File: src/rtl/load_extend_ctrl_if.sv
// +--------------------------------------------------------------------+
// | load_extend_ctrl_if                                                |
// | Pipeline load request and data-memory handshake bundle.            |
// | Rev 1.0                                                            |
// +--------------------------------------------------------------------+
`default_nettype none

interface load_extend_ctrl_if;
   logic        LdReq;
   logic [2:0]  LdType;
   logic [31:0] LdAddr;
   logic        Flush;
   logic        MemReq;
   logic [31:0] MemAddr;
   logic        MemAck;
   logic [31:0] MemRdata;
   logic [31:0] LdData;
   logic        LdValid;
   logic        Stall;
   logic        Err;

   // pipeline plus memory side
   modport master (
      output LdReq, LdType, LdAddr, Flush, MemAck, MemRdata,
      input  MemReq, MemAddr, LdData, LdValid, Stall, Err
   );

   // load controller side
   modport slave (
      input  LdReq, LdType, LdAddr, Flush, MemAck, MemRdata,
      output MemReq, MemAddr, LdData, LdValid, Stall, Err
   );
endinterface

`default_nettype wire

File: src/rtl/load_extend_ctrl.sv
// +--------------------------------------------------------------------+
// | load_extend_ctrl                                                   |
// | Multi-cycle load controller: word request, lane select, extension. |
// | Rev 1.0                                                            |
// +--------------------------------------------------------------------+
`default_nettype none

module load_extend_ctrl #(
   parameter int unsigned TIMEOUT = 255
) (
   input  wire logic         Clk,
   input  wire logic         Reset_n,
   load_extend_ctrl_if.slave bus
);

   localparam logic [7:0] c_tmo_last = 8'(TIMEOUT - 1);
   localparam logic [2:0] c_lh       = 3'b001;
   localparam logic [2:0] c_lhu      = 3'b010;
   localparam logic [2:0] c_lb       = 3'b011;
   localparam logic [2:0] c_lbu      = 3'b100;

   typedef enum logic [1:0] {
      ST_IDLE  = 2'd0,
      ST_ISSUE = 2'd1,
      ST_DONE  = 2'd2
   } state_t;

   state_t      r_state;
   state_t      w_state_nx;
   logic        w_aligned;
   logic        w_accept;
   logic        w_misalign;
   logic        w_capture;
   logic        w_timeout;
   logic        r_memreq;
   logic [31:0] r_memaddr;
   logic [31:0] r_lddata;
   logic        r_err;
   logic [7:0]  r_cnt;
   logic [2:0]  r_type;
   logic [1:0]  r_ofs;
   logic [7:0]  w_byte;
   logic [15:0] w_half;
   logic [31:0] w_ext;

   always_comb begin
      w_aligned = 1'b1;
      case (bus.LdType)
         c_lh, c_lhu: w_aligned = ~bus.LdAddr[0];
         c_lb, c_lbu: w_aligned = 1'b1;
         default:     w_aligned = (bus.LdAddr[1:0] == 2'b00);
      endcase
   end

   always_ff @(posedge Clk or negedge Reset_n) begin
      if (!Reset_n) begin
         r_state <= ST_IDLE;
      end else begin
         r_state <= w_state_nx;
      end
   end

   // Flush outranks a same-cycle ack; an ack outranks an expiring timeout.
   always_comb begin
      w_state_nx = r_state;
      w_accept   = 1'b0;
      w_misalign = 1'b0;
      w_capture  = 1'b0;
      w_timeout  = 1'b0;
      case (r_state)
         ST_IDLE, ST_DONE: begin
            w_state_nx = ST_IDLE;
            if (bus.LdReq) begin
               if (w_aligned) begin
                  w_state_nx = ST_ISSUE;
                  w_accept   = 1'b1;
               end else begin
                  w_misalign = 1'b1;
               end
            end
         end
         ST_ISSUE: begin
            if (bus.Flush) begin
               w_state_nx = ST_IDLE;
            end else if (bus.MemAck) begin
               w_state_nx = ST_DONE;
               w_capture  = 1'b1;
            end else if (r_cnt == c_tmo_last) begin
               w_state_nx = ST_IDLE;
               w_timeout  = 1'b1;
            end
         end
         default: w_state_nx = ST_IDLE;
      endcase
   end

   always_comb begin
      w_byte = bus.MemRdata[7:0];
      case (r_ofs)
         2'd1:    w_byte = bus.MemRdata[15:8];
         2'd2:    w_byte = bus.MemRdata[23:16];
         2'd3:    w_byte = bus.MemRdata[31:24];
         default: w_byte = bus.MemRdata[7:0];
      endcase
      w_half = r_ofs[1] ? bus.MemRdata[31:16] : bus.MemRdata[15:0];
      case (r_type)
         c_lb:    w_ext = {{24{w_byte[7]}}, w_byte};
         c_lbu:   w_ext = {24'd0, w_byte};
         c_lh:    w_ext = {{16{w_half[15]}}, w_half};
         c_lhu:   w_ext = {16'd0, w_half};
         default: w_ext = bus.MemRdata;
      endcase
   end

   always_ff @(posedge Clk or negedge Reset_n) begin
      if (!Reset_n) begin
         r_memreq  <= 1'b0;
         r_memaddr <= 32'd0;
         r_lddata  <= 32'd0;
         r_err     <= 1'b0;
         r_cnt     <= 8'd0;
         r_type    <= 3'd0;
         r_ofs     <= 2'd0;
      end else begin
         r_err <= w_misalign | w_timeout;
         if (w_accept) begin
            r_memreq  <= 1'b1;
            r_memaddr <= {bus.LdAddr[31:2], 2'b00};
            r_type    <= bus.LdType;
            r_ofs     <= bus.LdAddr[1:0];
            r_cnt     <= 8'd0;
         end else if (r_state == ST_ISSUE) begin
            if (w_state_nx != ST_ISSUE) begin
               r_memreq <= 1'b0;
            end else begin
               r_cnt <= r_cnt + 8'd1;
            end
         end
         if (w_capture) begin
            r_lddata <= w_ext;
         end
      end
   end

   assign bus.MemReq  = r_memreq;
   assign bus.MemAddr = r_memaddr;
   assign bus.LdData  = r_lddata;
   assign bus.LdValid = (r_state == ST_DONE);
   assign bus.Err     = r_err;
   assign bus.Stall   = ((r_state == ST_ISSUE) & ~bus.Flush) | w_accept;

endmodule

`default_nettype wire

File: src/flat_wrapper.sv
// flat-port wrapper written by rule: the top's interface ports become plain ports
module load_extend_ctrl_flat 
#(
   parameter int unsigned TIMEOUT = 255
)
  (Clk, Reset_n, bus_LdReq, bus_LdType, bus_LdAddr, bus_Flush, bus_MemAck, bus_MemRdata, bus_MemReq, bus_MemAddr, bus_LdData, bus_LdValid, bus_Stall, bus_Err);
  load_extend_ctrl_if bus_i ();
  input  wire logic Clk;
  input  wire logic Reset_n;
  input wire logic [$bits(bus_i.LdReq)-1:0] bus_LdReq;
  input wire logic [$bits(bus_i.LdType)-1:0] bus_LdType;
  input wire logic [$bits(bus_i.LdAddr)-1:0] bus_LdAddr;
  input wire logic [$bits(bus_i.Flush)-1:0] bus_Flush;
  input wire logic [$bits(bus_i.MemAck)-1:0] bus_MemAck;
  input wire logic [$bits(bus_i.MemRdata)-1:0] bus_MemRdata;
  output wire logic [$bits(bus_i.MemReq)-1:0] bus_MemReq;
  output wire logic [$bits(bus_i.MemAddr)-1:0] bus_MemAddr;
  output wire logic [$bits(bus_i.LdData)-1:0] bus_LdData;
  output wire logic [$bits(bus_i.LdValid)-1:0] bus_LdValid;
  output wire logic [$bits(bus_i.Stall)-1:0] bus_Stall;
  output wire logic [$bits(bus_i.Err)-1:0] bus_Err;
  assign bus_i.LdReq = bus_LdReq;
  assign bus_i.LdType = bus_LdType;
  assign bus_i.LdAddr = bus_LdAddr;
  assign bus_i.Flush = bus_Flush;
  assign bus_i.MemAck = bus_MemAck;
  assign bus_i.MemRdata = bus_MemRdata;
  assign bus_MemReq = bus_i.MemReq;
  assign bus_MemAddr = bus_i.MemAddr;
  assign bus_LdData = bus_i.LdData;
  assign bus_LdValid = bus_i.LdValid;
  assign bus_Stall = bus_i.Stall;
  assign bus_Err = bus_i.Err;
  load_extend_ctrl #(.TIMEOUT(TIMEOUT)) u_core (.Clk(Clk), .Reset_n(Reset_n), .bus(bus_i));
endmodule
File: config.mk
export PLATFORM = ihp-sg13g2
export DESIGN_NAME = load_extend_ctrl_flat
export DESIGN_NICKNAME = d
export VERILOG_FILES = /design/src/rtl/load_extend_ctrl_if.sv /design/src/rtl/load_extend_ctrl.sv /design/src/flat_wrapper.sv
export SDC_FILE = /design/constraint.sdc
export NUM_CORES = 1
export LEC_CHECK = 0
export BUFFER_PORTS_ARGS = -buffer_cell sg13g2_buf_2
export CAP_MARGIN = 20
export CORE_UTILIZATION = 37
export CTS_CLUSTER_SIZE = 7
export DETAILED_ROUTE_END_ITERATION = 8
export GPL_ROUTABILITY_DRIVEN = 0
export PLACE_DENSITY = 0.58
export SYNTH_ARGS = -nofsm -noshare
export SYNTH_HDL_FRONTEND = slang
export SYNTH_SLANG_ARGS = --single-unit
File: constraint.sdc
create_clock -name Clk -period 1.46 [get_ports Clk]
set_clock_uncertainty 0.1 [all_clocks]
set_input_delay 0.146 -clock Clk [delete_from_list [all_inputs] [get_ports Clk]]
set_output_delay 0.146 -clock Clk [all_outputs]
set_load 0.01 [all_outputs]
==> results of run 1 <==
==> area by class of cell <==
| type | count | share of cell area (%) |
|---|---|---|
| inverter | 51 | 2.69 |
| clock inverter | 1 | 0.0528 |
| clock buffer | 17 | 7.27 |
| sequential | 79 | 37.5 |
| multi-input combinational | 247 | 26.6 |
| timing repair buffer | 252 | 25.7 |
| tie | 2 | 0.141 |
==> worst max-delay path, stage by stage <==
cell and delay, ns:
dlygate4sd3_1 0.35, buf_2 0.08, nor2_1 0.03, a21o_1 0.11
a21o_1 0.13, and2_2 0.11, or2_1 0.11, buf_2 0.09
==> registers in the layout (all words and copies together) (netlist names) <==
signal and flops:
u_core.bus.LdData 32, u_core.bus.MemAddr 30, u_core.r_cnt 8, u_core.r_type 3, u_core.r_ofs 2, u_core.r_state 2, u_core.bus.Err 1, u_core.bus.MemReq 1
==> worst min-delay path by stage <==
stage                                       end  depth (start not counted)  slack [ns]                             start
2_1_floorplan          u_core.bus.Err$_DFF_PN0_                          0        0.14                           Reset_n
3_3_place_gp   u_core.bus.LdData[4]$_DFFE_PN0P_                          2        0.19  u_core.bus.LdData[4]$_DFFE_PN0P_
3_5_place_dp   u_core.bus.LdData[3]$_DFFE_PN0P_                          2        0.19  u_core.bus.LdData[3]$_DFFE_PN0P_
4_1_cts        u_core.bus.LdData[9]$_DFFE_PN0P_                          5        0.02                   bus_MemRdata[9]
5_1_grt             u_core.r_state[1]$_DFF_PN0_                          4        0.04                         bus_Flush
6_report            u_core.r_state[1]$_DFF_PN0_                          4        0.03                         bus_Flush
==> layer usage <==
metal | wire (µm) | vias up | part of all wire, %
Metal5 | 0 | - | 0
Metal4 | 375 | 0 | 2.1
Metal3 | 8140 | 69 | 46
Metal2 | 9060 | 1699 | 52
Metal1 | - | 1931 | -
==> metrics by stage <==
step                      setup WS [ns]  power, µW
after floorplan                   0.354       5040
after global placement            0.110       5810
after detailed placement          0.113       5840
after CTS                       0.00244       8320
after global routing            -0.0121       8650
final                            0.0497       8260
==> where the power goes <==
group | total, µW | internal, µW | switching [µW]
Clock | 2340 | 1640 | 701
Sequential | 4000 | 3770 | 238
Combinational | 1910 | 957 | 957
Total | 8260 | 6360 | 1900
==> synth_stat cells, types with 4 or more instances <==
cell	instances	share of area, %
buf_1	14	1.4
mux2_1	37	9.3
nor2_1	14	1.4
nor2b_1	8	1.0
o21ai_1	23	2.9
inv_1	51	3.8
nand2b_1	12	1.5
nand3_1	5	0.63
a221oi_1	8	1.6
buf_2	6	0.75
nand2_1	46	4.6
a22oi_1	51	7.7
a21o_1	15	2.6
xor2_1	6	1.2
or2_1	4	0.50
buf_4	7	1.4
dfrbpq_1	79	54
==> placed cells by master, fill, tap and decap left out <==
cell / n
nand2b_1: 12
o21ai_1: 23
nor2b_2: 2
and2_1: 2
and2_2: 1
or2_1: 4
nand2_2: 1
a21o_1: 15
nand3_1: 5
xnor2_1: 3
and4_1: 2
buf_8: 1
a221oi_1: 8
nor4_1: 2
dlygate4sd3_1: 61
nor2_1: 14
nor2b_1: 8
inv_1: 52
a21oi_2: 1
buf_2: 145
a22oi_1: 51
xor2_1: 6
nand4_1: 1
nor3_1: 1
nor2_2: 1
buf_16: 16
nand2_1: 45
tielo: 2
a21oi_1: 2
mux2_1: 37
buf_1: 45
dfrbpq_1: 79
buf_4: 1
==> repair_timing <==
action	4_1_cts	5_1_grt
setup endpoints to repair	0	3
gates resized for setup	0	2
setup buffers	0	4
hold buffers	60	1
endpoints found under the hold margin	63	1
==> cell families after synthesis <==
logic type,count (synthesis)
flops,79
xor+xnor,9
compound gates,100
other cells,1
buf+inv,81
simple gates,101
mux,37
==> flow_summary.ini, run 1 <==
[sta]
min_period_ns = 1.41
hold_viol_final = 0
drv_fanout = 1
clock.fmax_ghz = 0.709
period_share_pct = 96.6
setup_viol = 0
report.final.slew_viol_count = 0
worstMarginPinSlew_ns = 0.311
tns_ns = 0
fin_hold_ws_ns = 0.0251
maxSlewHeadroom_pct = 87.6

[grt]
grt_max_degree = 17
overflow = 0
first_global_vias = 4004
grt_pass1_wl_um = 27100
grt_use_total_pct = 7.86
groute.layer.metal2.usage_pct = 19.2
busiest_layer = Metal2
use_metal4_pct = 0
gr-usage-metal3_pct = 12.9
grt_antenna_before_repair = 0

[layout]
final_area_mm2 = 0.0103
antenna_cells = 0
final_nets = 722
seq_area_mm2 = 0.00387
drive_above_1_share_pct = 26.0
syn_to_final_growth_pct = 42.8
multi_input_area_mm2 = 0.00274
finalNonFillerCells = 649
nFillCells = 1011
utilization_pct = 54.4

[clock_network]
clk_pin_slew_ns = 0.03
cts_tree = built
clock_latency_ns = 0.29
numCtsBuffers = 17
cts_buffer_depth = 2
cts_root_buffer = buf_8
htreeDepth = 4
cts_sinks = 79

[worst_setup_path]
critPathKind = in -> out
required_ns = 1.21
crit_path_end = bus_Stall
reg2regPathDepth = 7
critPathLaunch = bus_LdAddr[1]
r2r_setup_slack_ns = 0.16
path_max_fanout = 4
cp-end-kind = primary output
timing.rr.start = u_core.r_type[1]$_DFFE_PN0P_
crit_arrival_ns = 1.16
cp-start-kind = primary input
r2r_end = u_core.bus.LdData[19]$_DFFE_PN0P_

[die]
start_util_pct = 38.1
io_pins = 140
core_area_mm2 = 0.0189
rows = 36
dieArea_mm2 = 0.0305
die_y_um = 175
tap-cell-count = 0
die_w_um = 175

[synthesis]
syn_inst = 408
synth_comb_area_leader = compound AO/OA/AOI/OAI gates
postSynthAreaPerCell_um2 = 17.7
synth_cell_types = 29
synthXorXnorAreaFrac_pct = 1.81
yosys_warnings = 1
ys.flop_type = dfrbpq_1
yosys_register_bits = 79
synth-simple-area-share_pct = 11.5
synth_compound_area_share_pct = 15.3
synthMuxAreaShare_pct = 9.30
netlist_area_mm2 = 0.00722
seq_area_frac_synth_pct = 53.6

[min_path]
hold_class = in -> reg

[power]
p_per_area_mw_per_mm2 = 801
ir_worst_vdd_uv = 8130
p_leak_uw = 0.629

[placed_design]
dp_cells = 566
portBuffers = 137
placed_area_mm2 = 0.00853
hpwlAfterDp_um = 13400

[run_status]
violations = max-fanout violations
status = finished, violations left

[drt]
routed_wl_um = 17600
routed_via_density = 5.70
num_vias = 3699
drc = 0
dr.pass1.iters = 5
drt-initial-drc-count = 142
ant_nets = 0
routedWlPerCell_um = 27.1

[flow_run]
maxCapViolations = 0
(Power assumes the default switching activity.)
==> run 2: changes to the inputs <==
--- a/config.mk
+++ b/config.mk
@@ -11,7 +11,7 @@
 export CTS_CLUSTER_SIZE = 7
 export DETAILED_ROUTE_END_ITERATION = 8
 export GPL_ROUTABILITY_DRIVEN = 0
-export PLACE_DENSITY = 0.58
+export SKIP_CTS_REPAIR_TIMING = 1
 export SYNTH_ARGS = -nofsm -noshare
 export SYNTH_HDL_FRONTEND = slang
 export SYNTH_SLANG_ARGS = --single-unit
==> flow_summary.ini, run 2 (synthesis gave the netlist of run 1 again) <==
[drt]
num_vias = 3715
metal4WireLength_um = 553
drc = 0
ant_nets = 0
routed_wl_um = 17600
dr.pass1.iters = 4
routedWlPerCell_um = 27.2
wl_metal3_um = 8430
drt-initial-drc-count = 237
wl_metal2_um = 8640
routed_via_density = 5.74

[grt]
gr-usage-metal3_pct = 12.7
use_metal4_pct = 0
grt_max_degree = 17
groute.layer.metal2.usage_pct = 16.6
busiest_layer = Metal2
grt_antenna_before_repair = 0
grt_pass1_wl_um = 24800
grt_use_total_pct = 7.22
first_global_vias = 3653
overflow = 0

[clock_network]
clk_pin_slew_ns = 0.03
cts_root_buffer = buf_8
htreeDepth = 4
cts_buffer_depth = 2
clock_latency_ns = 0.29
cts_tree = built
cts_sinks = 79
numCtsBuffers = 17

[worst_setup_path]
r2r_setup_slack_ns = 0.11
reg2regPathDepth = 7
path_max_fanout = 8
crit_arrival_ns = 1.41
cp_slowest_stage_delay_ns = 0.20
required_ns = 1.52
critPathMostFrequentCell = buf_1
r2r_end = u_core.bus.LdData[5]$_DFFE_PN0P_
timing.rr.start = u_core.r_ofs[1]$_DFFE_PN0P_
critPathKind = reg -> reg
cpLargestDelayFamily = buffers and inverters
cp_slowest_cell = dfrbpq_1
cp-end-kind = flip-flop
path_cells = buf_8, buf_1, buf_1, buf_1, o21ai_1, a221oi_1, a22oi_1
cp-start-kind = flip-flop
path_buf_inv = 4

[run_status]
violations = max-fanout violations
status = finished, violations left

[layout]
final_nets = 720
antenna_cells = 0
layout_common_cells = 143 x buf_2, 79 x dfrbpq_1, 59 x dlygate4sd3_1, 52 x inv_1, 51 x a22oi_1
syn_to_final_growth_pct = 42.4
finalNonFillerCells = 647
mostFrequentLayoutCell = buf_2
drive_above_1_share_pct = 25.5
largest_reg_flops = 32
final_area_mm2 = 0.0103
nFillCells = 1018

[sta]
maxSlewHeadroom_pct = 87.2
report.final.slew_viol_count = 0
rsz0062_at_grt = no
fin_hold_ws_ns = 0.0517
clock.fmax_ghz = 0.742
hold_viol_final = 0
drv_fanout = 1
tns_ns = 0
setup_viol = 0
min_period_ns = 1.35
worstMarginPinSlew_ns = 0.320
period_share_pct = 92.3

[placed_design]
placed_area_mm2 = 0.00856
portBuffers = 137
dp_cells = 570
hpwlAfterDp_um = 13400

[die]
io_pins = 140
tap-cell-count = 0
die_w_um = 175
core_area_mm2 = 0.0189
die_y_um = 175
rows = 36
dieArea_mm2 = 0.0305
start_util_pct = 38.1

[power]
finalPower_uw = 8290
p_per_area_mw_per_mm2 = 806
swShare_pct = 23.1
ir_worst_vdd_uv = 29800
p_leak_uw = 0.629
intPower_uw = 6370
power_frac_comb_pct = 23.5
seqPwrFrac_pct = 48.3
p_switching_uw = 1910
pwr-share-clk_pct = 28.2

[flow_run]
maxCapViolations = 0

[min_path]
holdCritStartpoint = bus_MemRdata[15]
min_path_cells = 5
hold_class = in -> reg
min_to = u_core.bus.LdData[15]$_DFFE_PN0P_
[run 2: changes by cell type in the layout (fill, tap and decap cells not counted), sizes merged]
cell	delta
dlygate4sd3	-2
[run 2: how the worst max path moves through the flow]
| stage | cells after the start | to | from | slack (ns) |
|---|---|---|---|---|
| final | 7 | u_core.bus.LdData[5]$_DFFE_PN0P_ | u_core.r_ofs[1]$_DFFE_PN0P_ | 0.11 |
| after global routing | 7 | u_core.bus.LdData[11]$_DFFE_PN0P_ | u_core.r_state[0]$_DFF_PN0_ | 0.01 |
| after floorplan | 8 | u_core.bus.LdData[6]$_DFFE_PN0P_ | u_core.r_type[2]$_DFFE_PN0P_ | 0.35 |
| after CTS | 7 | u_core.bus.LdData[5]$_DFFE_PN0P_ | u_core.r_ofs[1]$_DFFE_PN0P_ | 0.13 |
| after detailed placement | 7 | u_core.bus.LdData[5]$_DFFE_PN0P_ | u_core.r_ofs[1]$_DFFE_PN0P_ | 0.13 |
| after global placement | 7 | u_core.bus.LdData[6]$_DFFE_PN0P_ | u_core.r_ofs[1]$_DFFE_PN0P_ | 0.20 |
[run 2: through the flow]
step	setup slack (ns)	utilization [%]
6_report	0.112	54.3
2_1_floorplan	0.354	-
4_1_cts	0.128	49.2
5_1_grt	0.0108	54.3
3_3_place_gp	0.200	45.2
3_5_place_dp	0.135	45.2
[run 2: cell type report]
type,instances,area (µm²),area share [%]
Clock inverter,1,5.44,0.0529
Inverter,51,278,2.70
Timing Repair Buffer,250,2630,25.5
Clock buffer,17,749,7.29
Sequential cell,79,3870,37.6
Tie cell,2,14.5,0.141
Multi-Input combinational cell,247,2740,26.6
[run 2: power by group through the flow]
| stage | Combinational, µW | Sequential [µW] | Clock (µW) |
|---|---|---|---|
| CTS | 1860 | 4010 | 2370 |
| detailed placement | 1850 | 4020 | 0 |
| global route | 2130 | 4060 | 2450 |
| finish | 1950 | 4000 | 2340 |
| global placement | 1820 | 4020 | 0 |
| floorplan | 954 | 4090 | 0 |
[run 2: worst reg2reg max path, stage delays in order (launching register included)]
cell and delay [ns]:
dfrbpq_1 0.20, buf_8 0.09, buf_1 0.12, buf_1 0.17
buf_1 0.18, o21ai_1 0.10, a221oi_1 0.18, a22oi_1 0.08
[run 2: per-layer routing]
metal   vias to the layer above  share of wire (%)
Metal5                        -                  0
Metal4                        0                3.1
Metal3                      102                 48
Metal2                     1684                 49
Metal1                     1929                  -
==> run 3: changes to the inputs <==
--- a/config.mk
+++ b/config.mk
@@ -11,6 +11,7 @@
 export CTS_CLUSTER_SIZE = 7
 export DETAILED_ROUTE_END_ITERATION = 8
 export GPL_ROUTABILITY_DRIVEN = 0
+export MAX_ROUTING_LAYER = Metal4
 export SKIP_CTS_REPAIR_TIMING = 1
 export SYNTH_ARGS = -nofsm -noshare
 export SYNTH_HDL_FRONTEND = slang
==> constraint.sdc (replaced) <==
create_clock -name Clk -period 1.6 [get_ports Clk]
set_clock_uncertainty 0.1 [all_clocks]
set_input_delay 0.16 -clock Clk [delete_from_list [all_inputs] [get_ports Clk]]
set_output_delay 0.16 -clock Clk [all_outputs]
set_load 0.01 [all_outputs]
==> flow_summary.ini, run 3 (synthesis gave the netlist of run 1 again) <==
[run_status]
status = finished, violations left
violations = negative hold slack, max-fanout violations

[power]
finalPower_uw = 7550
ir_worst_vdd_uv = 12100
p_leak_uw = 0.632
p_per_area_mw_per_mm2 = 736

[worst_setup_path]
crit_arrival_ns = 1.23
cp-end-kind = primary output
cp-start-kind = primary input
critPathKind = in -> out
path_max_fanout = 5
required_ns = 1.34

[clock_network]
cts_sinks = 79
clk_pin_slew_ns = 0.03
cts_tree = built
numCtsBuffers = 17
cts_buffer_depth = 2
cts_root_buffer = buf_8
clock_latency_ns = 0.29
htreeDepth = 4

[grt]
grt_use_total_pct = 10.1
grt_max_degree = 17
grt_antenna_before_repair = 0
grt_pass1_wl_um = 25000
first_global_vias = 3720
overflow = 0

[die]
core_area_mm2 = 0.0189
die_w_um = 175
tap-cell-count = 0
start_util_pct = 38.1
die_y_um = 175
dieArea_mm2 = 0.0305
io_pins = 140
rows = 36

[sta]
worstMarginPinSlew_ns = 0.352
setup_viol = 0
report.final.slew_viol_count = 0
tns_ns = 0
drv_fanout = 1
min_period_ns = 1.49
clock.fmax_ghz = 0.672
setup_ws_ns = 0.113
rsz0062_at_grt = no
fin_hold_ws_ns = -0.00410
hold_viol_final = 1
period_share_pct = 92.9
maxSlewHeadroom_pct = 85.9

[layout]
layout_common_cells = 143 x buf_2, 79 x dfrbpq_1, 56 x dlygate4sd3_1, 52 x inv_1, 51 x a22oi_1
largest_reg_flops = 32
antenna_cells = 0
seq_area_mm2 = 0.00387
final_area_mm2 = 0.0103
multi_input_area_mm2 = 0.00274
final_nets = 719
nFillCells = 1009
mostFrequentLayoutCell = buf_2
syn_to_final_growth_pct = 42.0
utilization_pct = 54.1
drive_above_1_share_pct = 25.7

[placed_design]
hpwlAfterDp_um = 13400
portBuffers = 137
placed_area_mm2 = 0.00858
pre_cts_ws_ns = 0.203

[drt]
routed_wl_um = 17700
ant_nets = 0
dr.pass1.iters = 4
routed_via_density = 5.68
drc = 0
drt-initial-drc-count = 200
num_vias = 3667
routedWlPerCell_um = 27.4

[min_path]
hold_class = in -> reg

[flow_run]
maxCapViolations = 0
## run 3: layout make-up
type | count | area share [%]
multi-input cells | 247 | 26.7
flip-flops and latches | 79 | 37.7
inverters | 51 | 2.71
repair buffers | 249 | 25.3
clock buffers | 17 | 7.31
tie cells | 2 | 0.142
clock inverters | 1 | 0.0531
## run 3: per-layer routing
metal | part of all wire, % | vias to the layer above | wire length [µm] | global-route usage (%)
Metal1 | - | 1928 | - | -
Metal2 | 50 | 1663 | 8810 | 16.3
Metal3 | 48 | 76 | 8410 | 13.0
Metal4 | 2.5 | 0 | 449 | 0
Metal5 | 0 | - | 0 | -
## run 3: per-stage QoR
step,hold slack [ns],std cells
after CTS,-0.0710,590
final,-0.00410,646
after detailed placement,0.188,572
after floorplan,0.157,409
after global placement,0.187,572
after global routing,0.0128,646
## run 3: final timing paths
check	depth (start not counted)	slack, ns	end	start
min	3	-0.004	u_core.bus.LdData[23]$_DFFE_PN0P_	bus_MemRdata[23]
min reg2reg	2	0.20	u_core.bus.LdData[22]$_DFFE_PN0P_	u_core.bus.LdData[22]$_DFFE_PN0P_
min in group asynchronous	2	0.11	u_core.bus.LdData[19]$_DFFE_PN0P_	Reset_n
max	8	0.11	bus_Stall	bus_LdAddr[0]
max in group asynchronous	3	0.95	u_core.bus.LdData[23]$_DFFE_PN0P_	Reset_n
max reg2reg	7	0.18	u_core.bus.LdData[5]$_DFFE_PN0P_	u_core.r_ofs[1]$_DFFE_PN0P_
## run 3: report_power, final
| group | switching, µW | internal [µW] | total, µW |
|---|---|---|---|
| logic | 887 | 885 | 1770 |
| registers | 227 | 3440 | 3660 |
| clock network | 616 | 1490 | 2110 |
| total | 1730 | 5820 | 7550 |
## run 3: worst max-delay path: stages
cell and delay [ns]:
dlygate4sd3_1 0.36, buf_2 0.09, nor2_1 0.04, a21o_1 0.10, a21o_1 0.12, and2_1 0.13
or2_1 0.13, buf_2 0.09
